### src/rtl/sweep_pkg.sv
`default_nettype none
// ============================================================================
// Module   : sweep_pkg
// Brief    : Shared state encoding and default sizes for the sweep controller.
// Revision : 1.0
// ============================================================================
package sweep_pkg;

  localparam int WIDTH_DEFAULT = 3;
  localparam int DWELL_DEFAULT = 2;
  localparam int DWELL_W       = 3;

  typedef enum logic [2:0] {
    S_IDLE = 3'd0,
    S_UP   = 3'd1,
    S_TOP  = 3'd2,
    S_DOWN = 3'd3,
    S_BOT  = 3'd4,
    S_DONE = 3'd5
  } state_t;

endpackage
`default_nettype wire

### src/rtl/updown_counter_ld.sv
`default_nettype none
// ============================================================================
// Module   : updown_counter_ld
// Brief    : Loadable up/down counter with enable and synchronous reset.
// Revision : 1.0
// ============================================================================
module updown_counter_ld #(
  parameter int WIDTH = 3
) (
  input  logic             clk,
  input  logic             reset,
  input  logic             load,
  input  logic             en,
  input  logic             up_down,
  input  logic [WIDTH-1:0] d,
  output logic [WIDTH-1:0] q
);

  always_ff @(posedge clk) begin
    if (reset) begin
      q <= '0;
    end else if (load) begin
      q <= d;
    end else if (en) begin
      q <= up_down ? (q + WIDTH'(1)) : (q - WIDTH'(1));
    end
  end

endmodule
`default_nettype wire

### src/rtl/sweep_controller.sv
`default_nettype none
// ============================================================================
// Module   : sweep_controller
// Brief    : Runs n up/down sweeps of a counter between captured bounds, with
//            dwell at both end points, abort and configuration checking.
// Revision : 1.0
// ============================================================================
module sweep_controller
  import sweep_pkg::*;
#(
  parameter int WIDTH = WIDTH_DEFAULT,
  parameter int DWELL = DWELL_DEFAULT
) (
  input  logic             clk,
  input  logic             reset,
  input  logic             start,
  input  logic             abort,
  input  logic [WIDTH-1:0] lo,
  input  logic [WIDTH-1:0] hi,
  input  logic [3:0]       n_sweeps,
  output logic [WIDTH-1:0] Q,
  output logic             up_down,
  output logic             busy,
  output logic             done,
  output logic             aborted,
  output logic             cfg_err,
  output logic [3:0]       sweep_cnt
);

  // Last dwell count value before leaving an end point.
  localparam logic [DWELL_W-1:0] c_DWELL_LAST =
    (DWELL == 0) ? '0 : DWELL_W'(DWELL - 1);

  state_t             r_state;
  state_t             w_state_nxt;
  logic [WIDTH-1:0]   r_lo;
  logic [WIDTH-1:0]   r_hi;
  logic [3:0]         r_n_sweeps;
  logic [3:0]         r_sweep_cnt;
  logic [3:0]         w_sweep_inc;
  logic [DWELL_W-1:0] r_dwell_cnt;
  logic               r_aborted;
  logic               r_cfg_err;
  logic               w_cfg_ok;
  logic               w_in_run;
  logic               w_at_hi;
  logic               w_at_lo;
  logic               w_dwell_end;
  logic               w_load;
  logic               w_en;
  logic               w_up;

  assign w_cfg_ok    = (lo < hi) && (n_sweeps != 4'd0);
  assign w_in_run    = (r_state == S_UP) || (r_state == S_TOP) ||
                       (r_state == S_DOWN) || (r_state == S_BOT);
  assign w_at_hi     = (Q == r_hi);
  assign w_at_lo     = (Q == r_lo);
  assign w_dwell_end = (r_dwell_cnt == c_DWELL_LAST);
  assign w_sweep_inc = r_sweep_cnt + 4'd1;
  assign w_up        = (r_state == S_UP) || (r_state == S_TOP);

  always_comb begin
    w_state_nxt = r_state;
    w_load      = 1'b0;
    w_en        = 1'b0;
    case (r_state)
      S_IDLE: begin
        if (start && w_cfg_ok) begin
          w_state_nxt = S_UP;
          w_load      = 1'b1;
        end
      end
      S_UP: begin
        if (abort) begin
          w_state_nxt = S_IDLE;
        end else if (w_at_hi) begin
          w_state_nxt = (DWELL == 0) ? S_DOWN : S_TOP;
        end else begin
          w_en = 1'b1;
        end
      end
      S_TOP: begin
        if (abort) begin
          w_state_nxt = S_IDLE;
        end else if (w_dwell_end) begin
          w_state_nxt = S_DOWN;
        end
      end
      S_DOWN: begin
        if (abort) begin
          w_state_nxt = S_IDLE;
        end else if (w_at_lo) begin
          if (w_sweep_inc == r_n_sweeps) begin
            w_state_nxt = S_DONE;
          end else begin
            w_state_nxt = (DWELL == 0) ? S_UP : S_BOT;
          end
        end else begin
          w_en = 1'b1;
        end
      end
      S_BOT: begin
        if (abort) begin
          w_state_nxt = S_IDLE;
        end else if (w_dwell_end) begin
          w_state_nxt = S_UP;
        end
      end
      S_DONE: begin
        w_state_nxt = S_IDLE;
      end
      default: begin
        w_state_nxt = S_IDLE;
      end
    endcase
  end

  always_ff @(posedge clk) begin
    if (reset) begin
      r_state     <= S_IDLE;
      r_lo        <= '0;
      r_hi        <= '0;
      r_n_sweeps  <= '0;
      r_sweep_cnt <= '0;
      r_dwell_cnt <= '0;
      r_aborted   <= 1'b0;
      r_cfg_err   <= 1'b0;
    end else begin
      r_state   <= w_state_nxt;
      r_aborted <= abort && w_in_run;
      r_cfg_err <= (r_state == S_IDLE) && start && !w_cfg_ok;
      if (w_load) begin
        r_lo        <= lo;
        r_hi        <= hi;
        r_n_sweeps  <= n_sweeps;
        r_sweep_cnt <= '0;
      end else if ((r_state == S_DOWN) && !abort && w_at_lo) begin
        r_sweep_cnt <= w_sweep_inc;
      end
      // Dwell counter restarts whenever the state changes.
      if ((w_state_nxt == r_state) && ((r_state == S_TOP) || (r_state == S_BOT))) begin
        r_dwell_cnt <= r_dwell_cnt + DWELL_W'(1);
      end else begin
        r_dwell_cnt <= '0;
      end
    end
  end

  updown_counter_ld #(
    .WIDTH (WIDTH)
  ) u_counter (
    .clk     (clk),
    .reset   (reset),
    .load    (w_load),
    .en      (w_en),
    .up_down (w_up),
    .d       (lo),
    .q       (Q)
  );

  assign up_down   = w_up;
  assign busy      = (r_state != S_IDLE);
  assign done      = (r_state == S_DONE);
  assign aborted   = r_aborted;
  assign cfg_err   = r_cfg_err;
  assign sweep_cnt = r_sweep_cnt;

endmodule
`default_nettype wire
### config.mk
export PLATFORM = ihp-sg13g2
export DESIGN_NAME = sweep_controller
export DESIGN_NICKNAME = d
export VERILOG_FILES = /design/src/rtl/sweep_pkg.sv /design/src/rtl/updown_counter_ld.sv /design/src/rtl/sweep_controller.sv
export SDC_FILE = /design/constraint.sdc
export NUM_CORES = 1
export LEC_CHECK = 0
export ABC_AREA = 1
export BUFFER_PORTS_ARGS = -buffer_cell sg13g2_buf_2
export CAP_MARGIN = 30
export CORE_MARGIN = 20
export CORE_UTILIZATION = 40
export DETAILED_ROUTE_END_ITERATION = 6
export MAX_ROUTING_LAYER = Metal4
export PLACE_DENSITY_LB_ADDON = 0.05
export SLEW_MARGIN = 30
export SYNTH_ARGS = -nofsm -noshare
export SYNTH_HDL_FRONTEND = slang
export SYNTH_SLANG_ARGS = --single-unit
### constraint.sdc
create_clock -name clk -period 1.4 [get_ports clk]
set_input_delay 0.28 -clock clk [delete_from_list [all_inputs] [get_ports clk]]
set_output_delay 0.28 -clock clk [all_outputs]
set_load 0.01 [all_outputs]
==> results of run 1 <==
-- power groups by stage --
stage                     registers, W  clock network, W  logic [W]
final                          0.00102          0.000300   0.000157
after global routing           0.00102          0.000345   0.000177
after CTS                      0.00102          0.000315   0.000159
after detailed placement       0.00103                 0   0.000158
after global placement         0.00103                 0   0.000156
after floorplan                0.00103                 0   0.000111
-- placed cells by master (no fill, tap or decap), drive strengths merged --
cell,count
xnor2,12
a22oi,1
nor2b,4
o21ai,12
nor3,9
buf,35
dfrbpq,25
and3,1
xor2,2
nand4,1
a21oi,19
and2,2
nand2b,8
nand3,8
nor4,1
nor2,20
inv,26
nand2,34
tiehi,25
-- worst paths after layout --
check / end / slack, ns / cells after the start / from
setup / recovery: r_n_sweeps[2] / 0.14 / 7 / r_state[1]
hold / removal: r_state[0] / 0.24 / 2 / reset
setup reg to reg: r_n_sweeps[2] / 0.14 / 7 / r_state[1]
hold reg to reg: r_n_sweeps[1] / 0.31 / 2 / r_n_sweeps[1]
-- routing by layer --
layer | vias to the layer above | GRT usage | wire [µm]
Metal5 | - | - | 0
Metal4 | 0 | 0.000651 | 119
Metal3 | 26 | 0.0725 | 2110
Metal2 | 520 | 0.123 | 2460
Metal1 | 704 | - | -
-- sequential cells by signal, summed over array words and instances, names as in the netlist --
name and count:
sweep_cnt 4, aborted 1, r_state 3, cfg_err 1, r_hi 3, r_dwell_cnt 3
u_counter.q 3, r_lo 3, r_n_sweeps 4
-- stage by stage --
stage | area [µm²] | hold WS [ns]
3_5_place_dp | 3080 | 0.297
5_1_grt | 3170 | 0.227
3_3_place_gp | 3080 | 0.296
2_1_floorplan | 2860 | 0.273
4_1_cts | 3170 | 0.235
6_report | 3170 | 0.238
-- cells by family (layout without fill, tap and decap cells) --
| kind of cell | after synthesis | in the layout | synth area share |
|---|---|---|---|
| simple gates | 88 | 88 | 0.277 |
| compound gates | 32 | 32 | 0.117 |
| buf+inv | 26 | 61 | 0.0722 |
| flops | 25 | 25 | 0.456 |
| xor+xnor | 14 | 14 | 0.0756 |
| other cells | 1 | 25 | 0.00270 |
-- layout make-up --
class | instances | area [µm²]
sequential | 25 | 1220
fill | 377 | 3000
timing repair buffer | 30 | 267
clock inverter | 3 | 16.3
clock buffer | 5 | 72.6
tie | 25 | 181
multi-input combinational | 134 | 1260
inverter | 23 | 149
-- critical path, cell delays in order, from the launching register on --
cell and delay, ns:
dfrbpq_1 0.24, inv_4 0.06, nand4_1 0.21, nor3_2 0.16, buf_2 0.15, buf_2 0.15, o21ai_1 0.10, a21oi_2 0.07
==> run metrics, run 1 <==
well tap count=0; mapped cell area=2690 µm²; synth cell count leaders=nand2_1, dfrbpq_1, inv_1, nor2_1, a21oi_1; switching part of the total=0.182; largest net degree at the start of global routing=9; Initial Util=0.436; fin crit period=between 1 and 1.5 ns; Syn Area/Cell=14.4 µm²; final core occ=0.514; worst setup margin=~0.14 ns; Hold Buf Count CTS=0; routed wire length per instance=~19 µm; core outline area=between 6000 and 7000 µm²; layout net count=258; DRT iter0 DRCs=67; Main synth FF type=dfrbpq_1; Seq/Total Area, Yosys=0.456; top cell type's share of synthesized area=0.456; library cells used by synthesis=27; clock root cell=buf_4; Die Span X=122 µm; drt total wl=around 4.7 mm; Worst EP arrival=~1.3 ns; drt first pass iters=4; die height=approximately 120 µm; antenna violations before repair=0; Clock Power Share=0.203; H-Tree Depth=2; Resize count post-CTS=0; area leader, netlist=dfrbpq_1; Worst Path Required=1.48 ns; # rows=20; setup violation total in the final timing report=0; peak supply drop=around 3.3 mV; vias in the first global route=about 1300; crit-path max FO=7; vias post-DR=roughly 1300; RSZ-0062 raised after global routing=no; number of synthesis warnings=1; Int Pwr=0.00121 W; max-fanout violation count=0; Final Hold Fails=0; number of diodes=0; DRC Markers=0; PD cells=between 400 and 500 nW/µm²; IO Pins=26; CTS Sinks=25; Critical Path Sink Type=flip-flop; CTS tree=done; die footprint=~15000 µm²; cell with the most instances after synthesis=nand2_1; Clk Latency, worst-skew pair=about 0.20 ns; post-synthesis register bit count=25; Post-Layout Cell Count=245; GR Util All Layers=0.0660; Area contributors post-synth=dfrbpq_1, nand2_1, xnor2_1; clock-pin slew on the worst setup and hold paths=approximately 0.050 ns; ratio of cells with drive above 1 in the final layout=0.192; Net Switching=approximately 0.00027 W; Post-Place Setup Slack=between 0.08 and 0.09 ns; Tightest Pin Transition=approximately 0.21 ns; Placed Instances=237; post-DP HPWL=between 3 and 4 mm; gp weighted congestion=0.610; Fin Clk Skew=between 0.002 and 0.0025 ns; first-pass GRT wire length=between 7 and 8 mm; Slew HR=0.917; final antenna-violating net count=0; Vias/cell=about 5.1; status=finished, final reports clean; max_cap viols=0; Post CTS Setup Buffer Count=0; Clock Path Buffers=2; fmax=~800 MHz; Area growth syn-to-layout=18.0%; final period utilization=0.898; Design Power=~0.0015 W; total gr overflow=0; Port Buffers=25; Logic pwr share=0.107; Fin Setup TNS=0 ns; Worst Setup Path Type=reg -> reg; startpoint types=flip-flop; Leak=about 200 nW; Final Slew Violations=0; sequential group share of total power=0.691; total CTS buffers=5; type of the worst min-delay path=in -> reg; Cells after Synth=approximately 190
(Power assumes the default switching activity.)
==> run 2, diff against run 1 <==
- ABC_AREA: 1 -> unset
==> run 2 against run 1 <==
Final cell count shrank 11%. Synthesized area grew 0.20%. Sequential power about the same. Clock power fell by 3%. Routed wire length down 0.40%. Flip-flop and latch count unchanged. Combinational power increased by 32%. Critical endpoint is now sweep_cnt[2]. Total power rose by 3.0%. Register-to-register slack about the same. Fmax is 0.38% higher. First-iteration DRC count increased by 16%. Worst hold slack got worse by 0.011 ns. Highest routed layer unchanged.
==> run metrics, run 2 <==
routed wire length per instance=21.3 µm (+11%); mapped cell area=2690 µm² (+0.20%); Clock Power Share=0.191 (-0.012); Tightest Pin Transition=0.240 ns (+0.0319 ns); most common cell after layout, fill and taps aside=buf_2; Syn Area/Cell=17.3 µm² (+19%); max_cap viols=0 (unchanged); Hold Worst Slack=0.227 ns (-0.0114 ns); type of the worst min-delay path=in -> reg; Cells after Synth=156 (-16%); IO Pins=26 (unchanged); ratio of cells with drive above 1 in the final layout=0.192 (about the same); Leak=196 nW (about the same); status=finished, final reports clean; antenna violations before repair=0 (unchanged); Port Buffers=25 (unchanged); Fin Setup TNS=0 ns (unchanged); Main synth FF type=dfrbpq_1; Slew HR=0.904 (-0.0127); die height=122 µm (about the same); clock-pin slew on the worst setup and hold paths=0.05 ns (about the same); area leader, netlist=dfrbpq_1; Worst Path Required=1.46 ns (-0.02 ns); number of synthesis warnings=1 (unchanged); final core occ=0.513 (-0.000883); Fin Clk Skew=0.00251 ns (+0.0000744 ns); Cell Chain, Critical Path=xnor2_1, and4_1, nand2b_1, nor3_1, xnor2_1, nor3_1; Final Hold Fails=0 (unchanged); Area after DPL=3080 µm² (-0.24%); Clock Path Buffers=2 (unchanged); Int Pwr=0.00126 W (+3.8%); Critical Path Sink Type=flip-flop; vias post-DR=1174 (-6.1%); Logic pwr share=0.136 (+0.029); Post-Place Setup Slack=0.0324 ns (-0.0565 ns); fin crit period=1.25 ns (-0.00475 ns); Worst EP arrival=1.31 ns (-0.03 ns); setup violation total in the final timing report=0 (unchanged); sequential group share of total power=0.673 (-0.018); CTS Sinks=25 (unchanged); Critical-path top delay cell=dfrbpq_1; PD cells=481 nW/µm² (+3.2%); Clk Latency, worst-skew pair=0.19 ns (about the same); vias in the first global route=1253 (-5.1%); Layout fillers=384 (+1.9%); worst setup margin=0.148 ns (+0.00475 ns); Hold Buf Count CTS=0 (unchanged); final antenna-violating net count=0 (unchanged); startpoint types=flip-flop; DRT iter0 DRCs=78 (+16%); RSZ-0062 raised after global routing=no; total CTS buffers=5 (unchanged); Vias/cell=5.36 (+5.1%); die footprint=14900 µm² (+0.14%); synth cell count leaders=dfrbpq_1, nor2b_1, xnor2_1, nor2_1, nor3_1; Worst Setup Path Type=reg -> reg; H-Tree Depth=2 (unchanged); Seq/Total Area, Yosys=0.455 (-0.000896); peak supply drop=3.09 mV (-7.6%); well tap count=0 (unchanged); final period utilization=0.894 (-0.00339); max incr delay on CP=0.28 ns (+0.04 ns); most used cells in the layout excluding fill and tap cells=buf_2, tiehi, dfrbpq_1; gp weighted congestion=0.601 (-1.5%); Top Family by Delay on Critical Path=simple AND/OR/NAND/NOR gates; drt first pass iters=4 (unchanged); design area=3170 µm² (-0.17%); DRC Markers=0 (unchanged); Net Switching=0.000268 W (-0.46%); top cell type's share of synthesized area=0.455 (-0.000896); Initial Util=0.436 (+0.000882); core outline area=6170 µm² (unchanged); worst path buffer plus inverter count=0 (-3); max-fanout violation count=0 (unchanged); layout net count=232 (-10%); Area growth syn-to-layout=17.6%; post-synthesis register bit count=25 (unchanged); first-pass GRT wire length=7.48 mm (-1.1%); fmax=799 MHz (+0.38%); GR Util All Layers=0.0643 (-0.00176); largest net degree at the start of global routing=9 (unchanged); Final Slew Violations=0 (unchanged); CTS tree=done; Area contributors post-synth=dfrbpq_1, xnor2_1, nor2b_1; drt total wl=4.67 mm (-0.40%); clock root cell=buf_4; # rows=20 (unchanged); cell with the most instances after synthesis=dfrbpq_1; number of diodes=0 (unchanged); Die Span X=122 µm (about the same); switching part of the total=0.176 (-0.00619); post-DP HPWL=3.84 mm (+2.1%); library cells used by synthesis=29 (+7.4%); total gr overflow=0 (unchanged); crit-path max FO=7 (unchanged)
[run 2: cell types whose count changed in the layout (fill, tap and decap cells not counted), sizes merged, moves of 6 or more]
cell	previous run	this run
nor2	20	13
nor2b	4	19
o21ai	12	4
inv	26	9
nand2	34	4
buf	35	41
mux2	0	12
a21oi	19	7
[run 2: timing repair]
item	4_1_cts	5_1_grt
gates resized for setup	0	1
setup buffers	0	0
endpoints found under the hold margin	0	0
endpoints found under the setup margin	0	1
[run 2: through the flow]
stage          power [W]  cells
2_1_floorplan    0.00120    180
5_1_grt          0.00159    219
6_report         0.00152    219
4_1_cts          0.00154    219
3_3_place_gp     0.00124    211
3_5_place_dp     0.00124    211
[run 2: final timing paths]
path	startpoint	endpoint	slack (ns)	cells past startpoint
max reg2reg	u_counter.q[1]	sweep_cnt[2]	0.15	6
min reg2reg	r_dwell_cnt[0]	r_dwell_cnt[0]	0.28	1
max	u_counter.q[1]	sweep_cnt[2]	0.15	6
min	reset	r_state[0]	0.23	2
[run 2: layer usage]
layer | global-route usage | routed length [µm] | vias up
Metal5 | - | 0 | -
Metal4 | 0.000647 | 57 | 0
Metal3 | 0.0779 | 2160 | 11
Metal2 | 0.110 | 2460 | 508
Metal1 | - | - | 655
[run 2: cell type report]
class,count,area (µm²),area share
tie,25,181,0.0573
clock buffer,5,72.6,0.0229
sequential,25,1230,0.387
inverter,6,32.7,0.0103
clock inverter,3,16.3,0.00516
timing repair buffer,36,316,0.0997
multi-input combinational,119,1320,0.417
[run 2: logic make-up (layout without fill, tap and decap cells)]
| logic type | count (synthesis) | in the layout | share of synthesized area |
|---|---|---|---|
| xor gates and xnor gates | 19 | 19 | 0.102 |
| muxes | 12 | 12 | 0.0856 |
| buffers and inverters | 11 | 50 | 0.0519 |
| DFF | 25 | 25 | 0.455 |
| other | 1 | 25 | 0.00270 |
| AOI/OAI and AO/OA | 18 | 18 | 0.0680 |
| and+or+nand+nor | 70 | 70 | 0.235 |
[run 2: power groups by stage]
stage | logic, W | clock network (W) | registers, W
3_3_place_gp | 0.000204 | 0 | 0.00104
3_5_place_dp | 0.000206 | 0 | 0.00104
5_1_grt | 0.000231 | 0.000333 | 0.00103
6_report | 0.000207 | 0.000291 | 0.00102
2_1_floorplan | 0.000164 | 0 | 0.00103
4_1_cts | 0.000208 | 0.000305 | 0.00102
==> run 3, diff against run 2 <==
- SYNTH_HIERARCHICAL: unset -> 1
==> run 3 against run 2 <==
Worst hold slack improved by 0.023 ns. First-iteration DRC count fell by 33%. Die area is 1.6% higher. Clock skew is 0.0050 ns higher. Core utilization shrank 2.1 points. Routed wire length up 4.2%. Fmax rose by 0.34%. Final cell count rose by 6.4%. Global-route usage about the same. Critical endpoint is now up_down. Largest power group unchanged.
==> run metrics, run 3 <==
status=finished, final reports clean; Seq/Total Area, Yosys=0.444 (-0.0108); layout net count=246 (+6.0%); Clock Path Buffers=2 (unchanged); max incr delay on CP=0.25 ns (-0.03 ns); Main synth FF type=dfrbpq_1; clock root cell=buf_4; Placed Instances=225 (+6.6%); Clk Latency, worst-skew pair=0.20 ns (about the same); setup violation total in the final timing report=0 (unchanged); RSZ-0062 raised after global routing=no; GR Util All Layers=0.0647 (+0.000394); fin crit period=1.25 ns (-0.00429 ns); area leader, netlist=dfrbpq_1; instance count on the critical path=4 (-2); Hold Worst Slack=0.250 ns (+0.0229 ns); final core occ=0.493 (-0.0207); # rows=21 (+5.0%); vias post-DR=1224 (+4.3%); clock-pin slew on the worst setup and hold paths=0.05 ns (about the same); Worst Path Required=1.12 ns (-0.34 ns); die footprint=15100 µm² (+1.6%); routed wire length per instance=20.9 µm (-2.0%); largest family of logic cells by synthesized area=simple AND/OR/NAND/NOR gates; antenna violations before repair=0 (unchanged); well tap count=0 (unchanged); worst path buffer plus inverter count=2 (+2); Resize count post-CTS=0 (unchanged); PD cells=460 nW/µm² (-4.3%); number of synthesis warnings=4 (+3); crit-path max FO=7 (unchanged); H-Tree Depth=2 (unchanged); Tightest Pin Transition=0.246 ns (+0.00655 ns); Critical-path top delay cell=dfrbpq_1; final period utilization=0.891 (-0.00306); total gr overflow=0 (unchanged); top cell type's share of synthesized area=0.444 (-0.0108); vias in the first global route=1332 (+6.3%); Top Family by Delay on Critical Path=buffers and inverters; largest net degree at the start of global routing=9 (unchanged); Leak=211 nW (+7.5%); worst reg-to-reg setup slack=0.17 ns (+0.02 ns); fmax=801 MHz (+0.34%); gp weighted congestion=0.610 (+1.6%); total CTS buffers=5 (unchanged); type of the worst min-delay path=in -> reg; Area growth syn-to-layout=17.0%; Syn Area/Cell=16.2 µm² (-6.0%); hold path cells=2 (unchanged); Post-Layout Cell Count=233 (+6.4%); drt first pass iters=3 (-1); most common cell after layout, fill and taps aside=buf_2; DRT iter0 DRCs=52 (-33%); Compound-Gate Fraction of Synth Area=0.113 (+0.0451); Cell Chain, Critical Path=buf_1, xnor2_1, nor2_1, buf_2; synth cell count leaders=dfrbpq_1, nor2_1, nand2b_1, a21oi_2, xnor2_1; post-synthesis register bit count=25 (unchanged); Hold Buf Count CTS=0 (unchanged); Final Hold Fails=0 (unchanged); CTS Sinks=25 (unchanged); Final Slew Violations=0 (unchanged); Simple-Gate Fraction of Synth Area=0.281 (+0.0464); Slew HR=0.902 (-0.00261); design area=3230 µm² (+1.9%); mapped cell area=2760 µm² (+2.4%); Worst EP arrival=0.97 ns (-0.34 ns); Worst Setup Path Type=reg -> out; DRC Markers=0 (unchanged); number of diodes=0 (unchanged); IO Pins=26 (unchanged); Vias/cell=5.25 (-2.0%); Port Buffers=25 (unchanged); CTS tree=done; max-fanout violation count=0 (unchanged); post-DP HPWL=3.91 mm (+2.0%); Fin Clk Skew=0.00748 ns (+0.00496 ns); startpoint types=flip-flop; Post CTS Setup Buffer Count=0 (unchanged); ratio of cells with drive above 1 in the final layout=0.219 (+0.0271); max_cap viols=0 (unchanged); post-synthesis xor/xnor area fraction=0.0947 (-0.00769); final antenna-violating net count=0 (unchanged); first-pass GRT wire length=8.03 mm (+7.3%); library cells used by synthesis=28 (-3.4%); multiplexer area fraction after synthesis=0.00658 (-0.0790); Area after DPL=3140 µm² (+2.1%); Initial Util=0.421 (-0.0157); Area contributors post-synth=dfrbpq_1, a21oi_2, xnor2_1; path depth of the worst reg2reg path=6 (unchanged); drt total wl=4.87 mm (+4.2%); Layout fillers=426 (+11%); Die Span X=123 µm (+0.81%); core outline area=6550 µm² (+6.2%); die height=123 µm (+0.81%); Cells after Synth=170 (+9.0%); most used cells in the layout excluding fill and tap cells=buf_2, dfrbpq_1, tiehi; Fin Setup TNS=0 ns (unchanged); Critical Path Sink Type=output port; cell with the most instances after synthesis=dfrbpq_1; peak supply drop=2.12 mV (-32%)
[run 3: kinds of logic after synthesis]
| group | Yosys count |
|---|---|
| multiplexers | 1 |
| buffers and inverters | 14 |
| XOR/XNOR | 18 |
| AND/OR/NAND/NOR | 83 |
| AO/OA/AOI/OAI | 27 |
| flip-flops | 25 |
| other | 2 |
[run 3: cell type report]
cell class                 count  area (µm²)  area share
inverter                       8        43.5      0.0135
tie                           25         181      0.0562
clock inverter                 3        16.3     0.00506
multi-input combinational    129        1370       0.423
sequential                    25        1220       0.379
clock buffer                   5        72.6      0.0225
timing repair buffer          38         323       0.100
[run 3: final timing paths]
path	end	from
worst max-delay path	up_down	r_state[1]
worst min-delay path	r_state[1]	abort
worst max register to register	r_hi[0]	r_state[1]
worst min register to register	r_dwell_cnt[0]	r_dwell_cnt[0]
[run 3: metal layers]
| layer | global-route usage | vias up | routed length [µm] |
|---|---|---|---|
| Metal4 | 0 | 0 | 29 |
| Metal1 | - | 686 | - |
| Metal3 | 0.0768 | 8 | 2180 |
| Metal5 | - | - | 0 |
| Metal2 | 0.113 | 530 | 2660 |
[run 3: worst reg2reg max path, delay by kind of cell, from the launching register on]
family | cells | stage delay, ns
AND/OR/NAND/NOR | 3 | 0.51
flip-flops | 1 | 0.24
AO/OA/AOI/OAI | 2 | 0.19
buffers and inverters | 1 | 0.19
[run 3: report_power, final]
| part | switching [W] | internal (W) |
|---|---|---|
| Combinational | 0.0000913 | 0.0000763 |
| Clock | 0.000170 | 0.000139 |
| Sequential | 0.0000153 | 0.000994 |
| Total | 0.000276 | 0.00121 |
[run 3: stage by stage]
stage	total power, W	worst slack [ns]
global route	0.00154	0.0404
detailed placement	0.00119	0.146
floorplan	0.00114	0.243
finish	0.00149	0.152
CTS	0.00150	0.129
global placement	0.00119	0.196
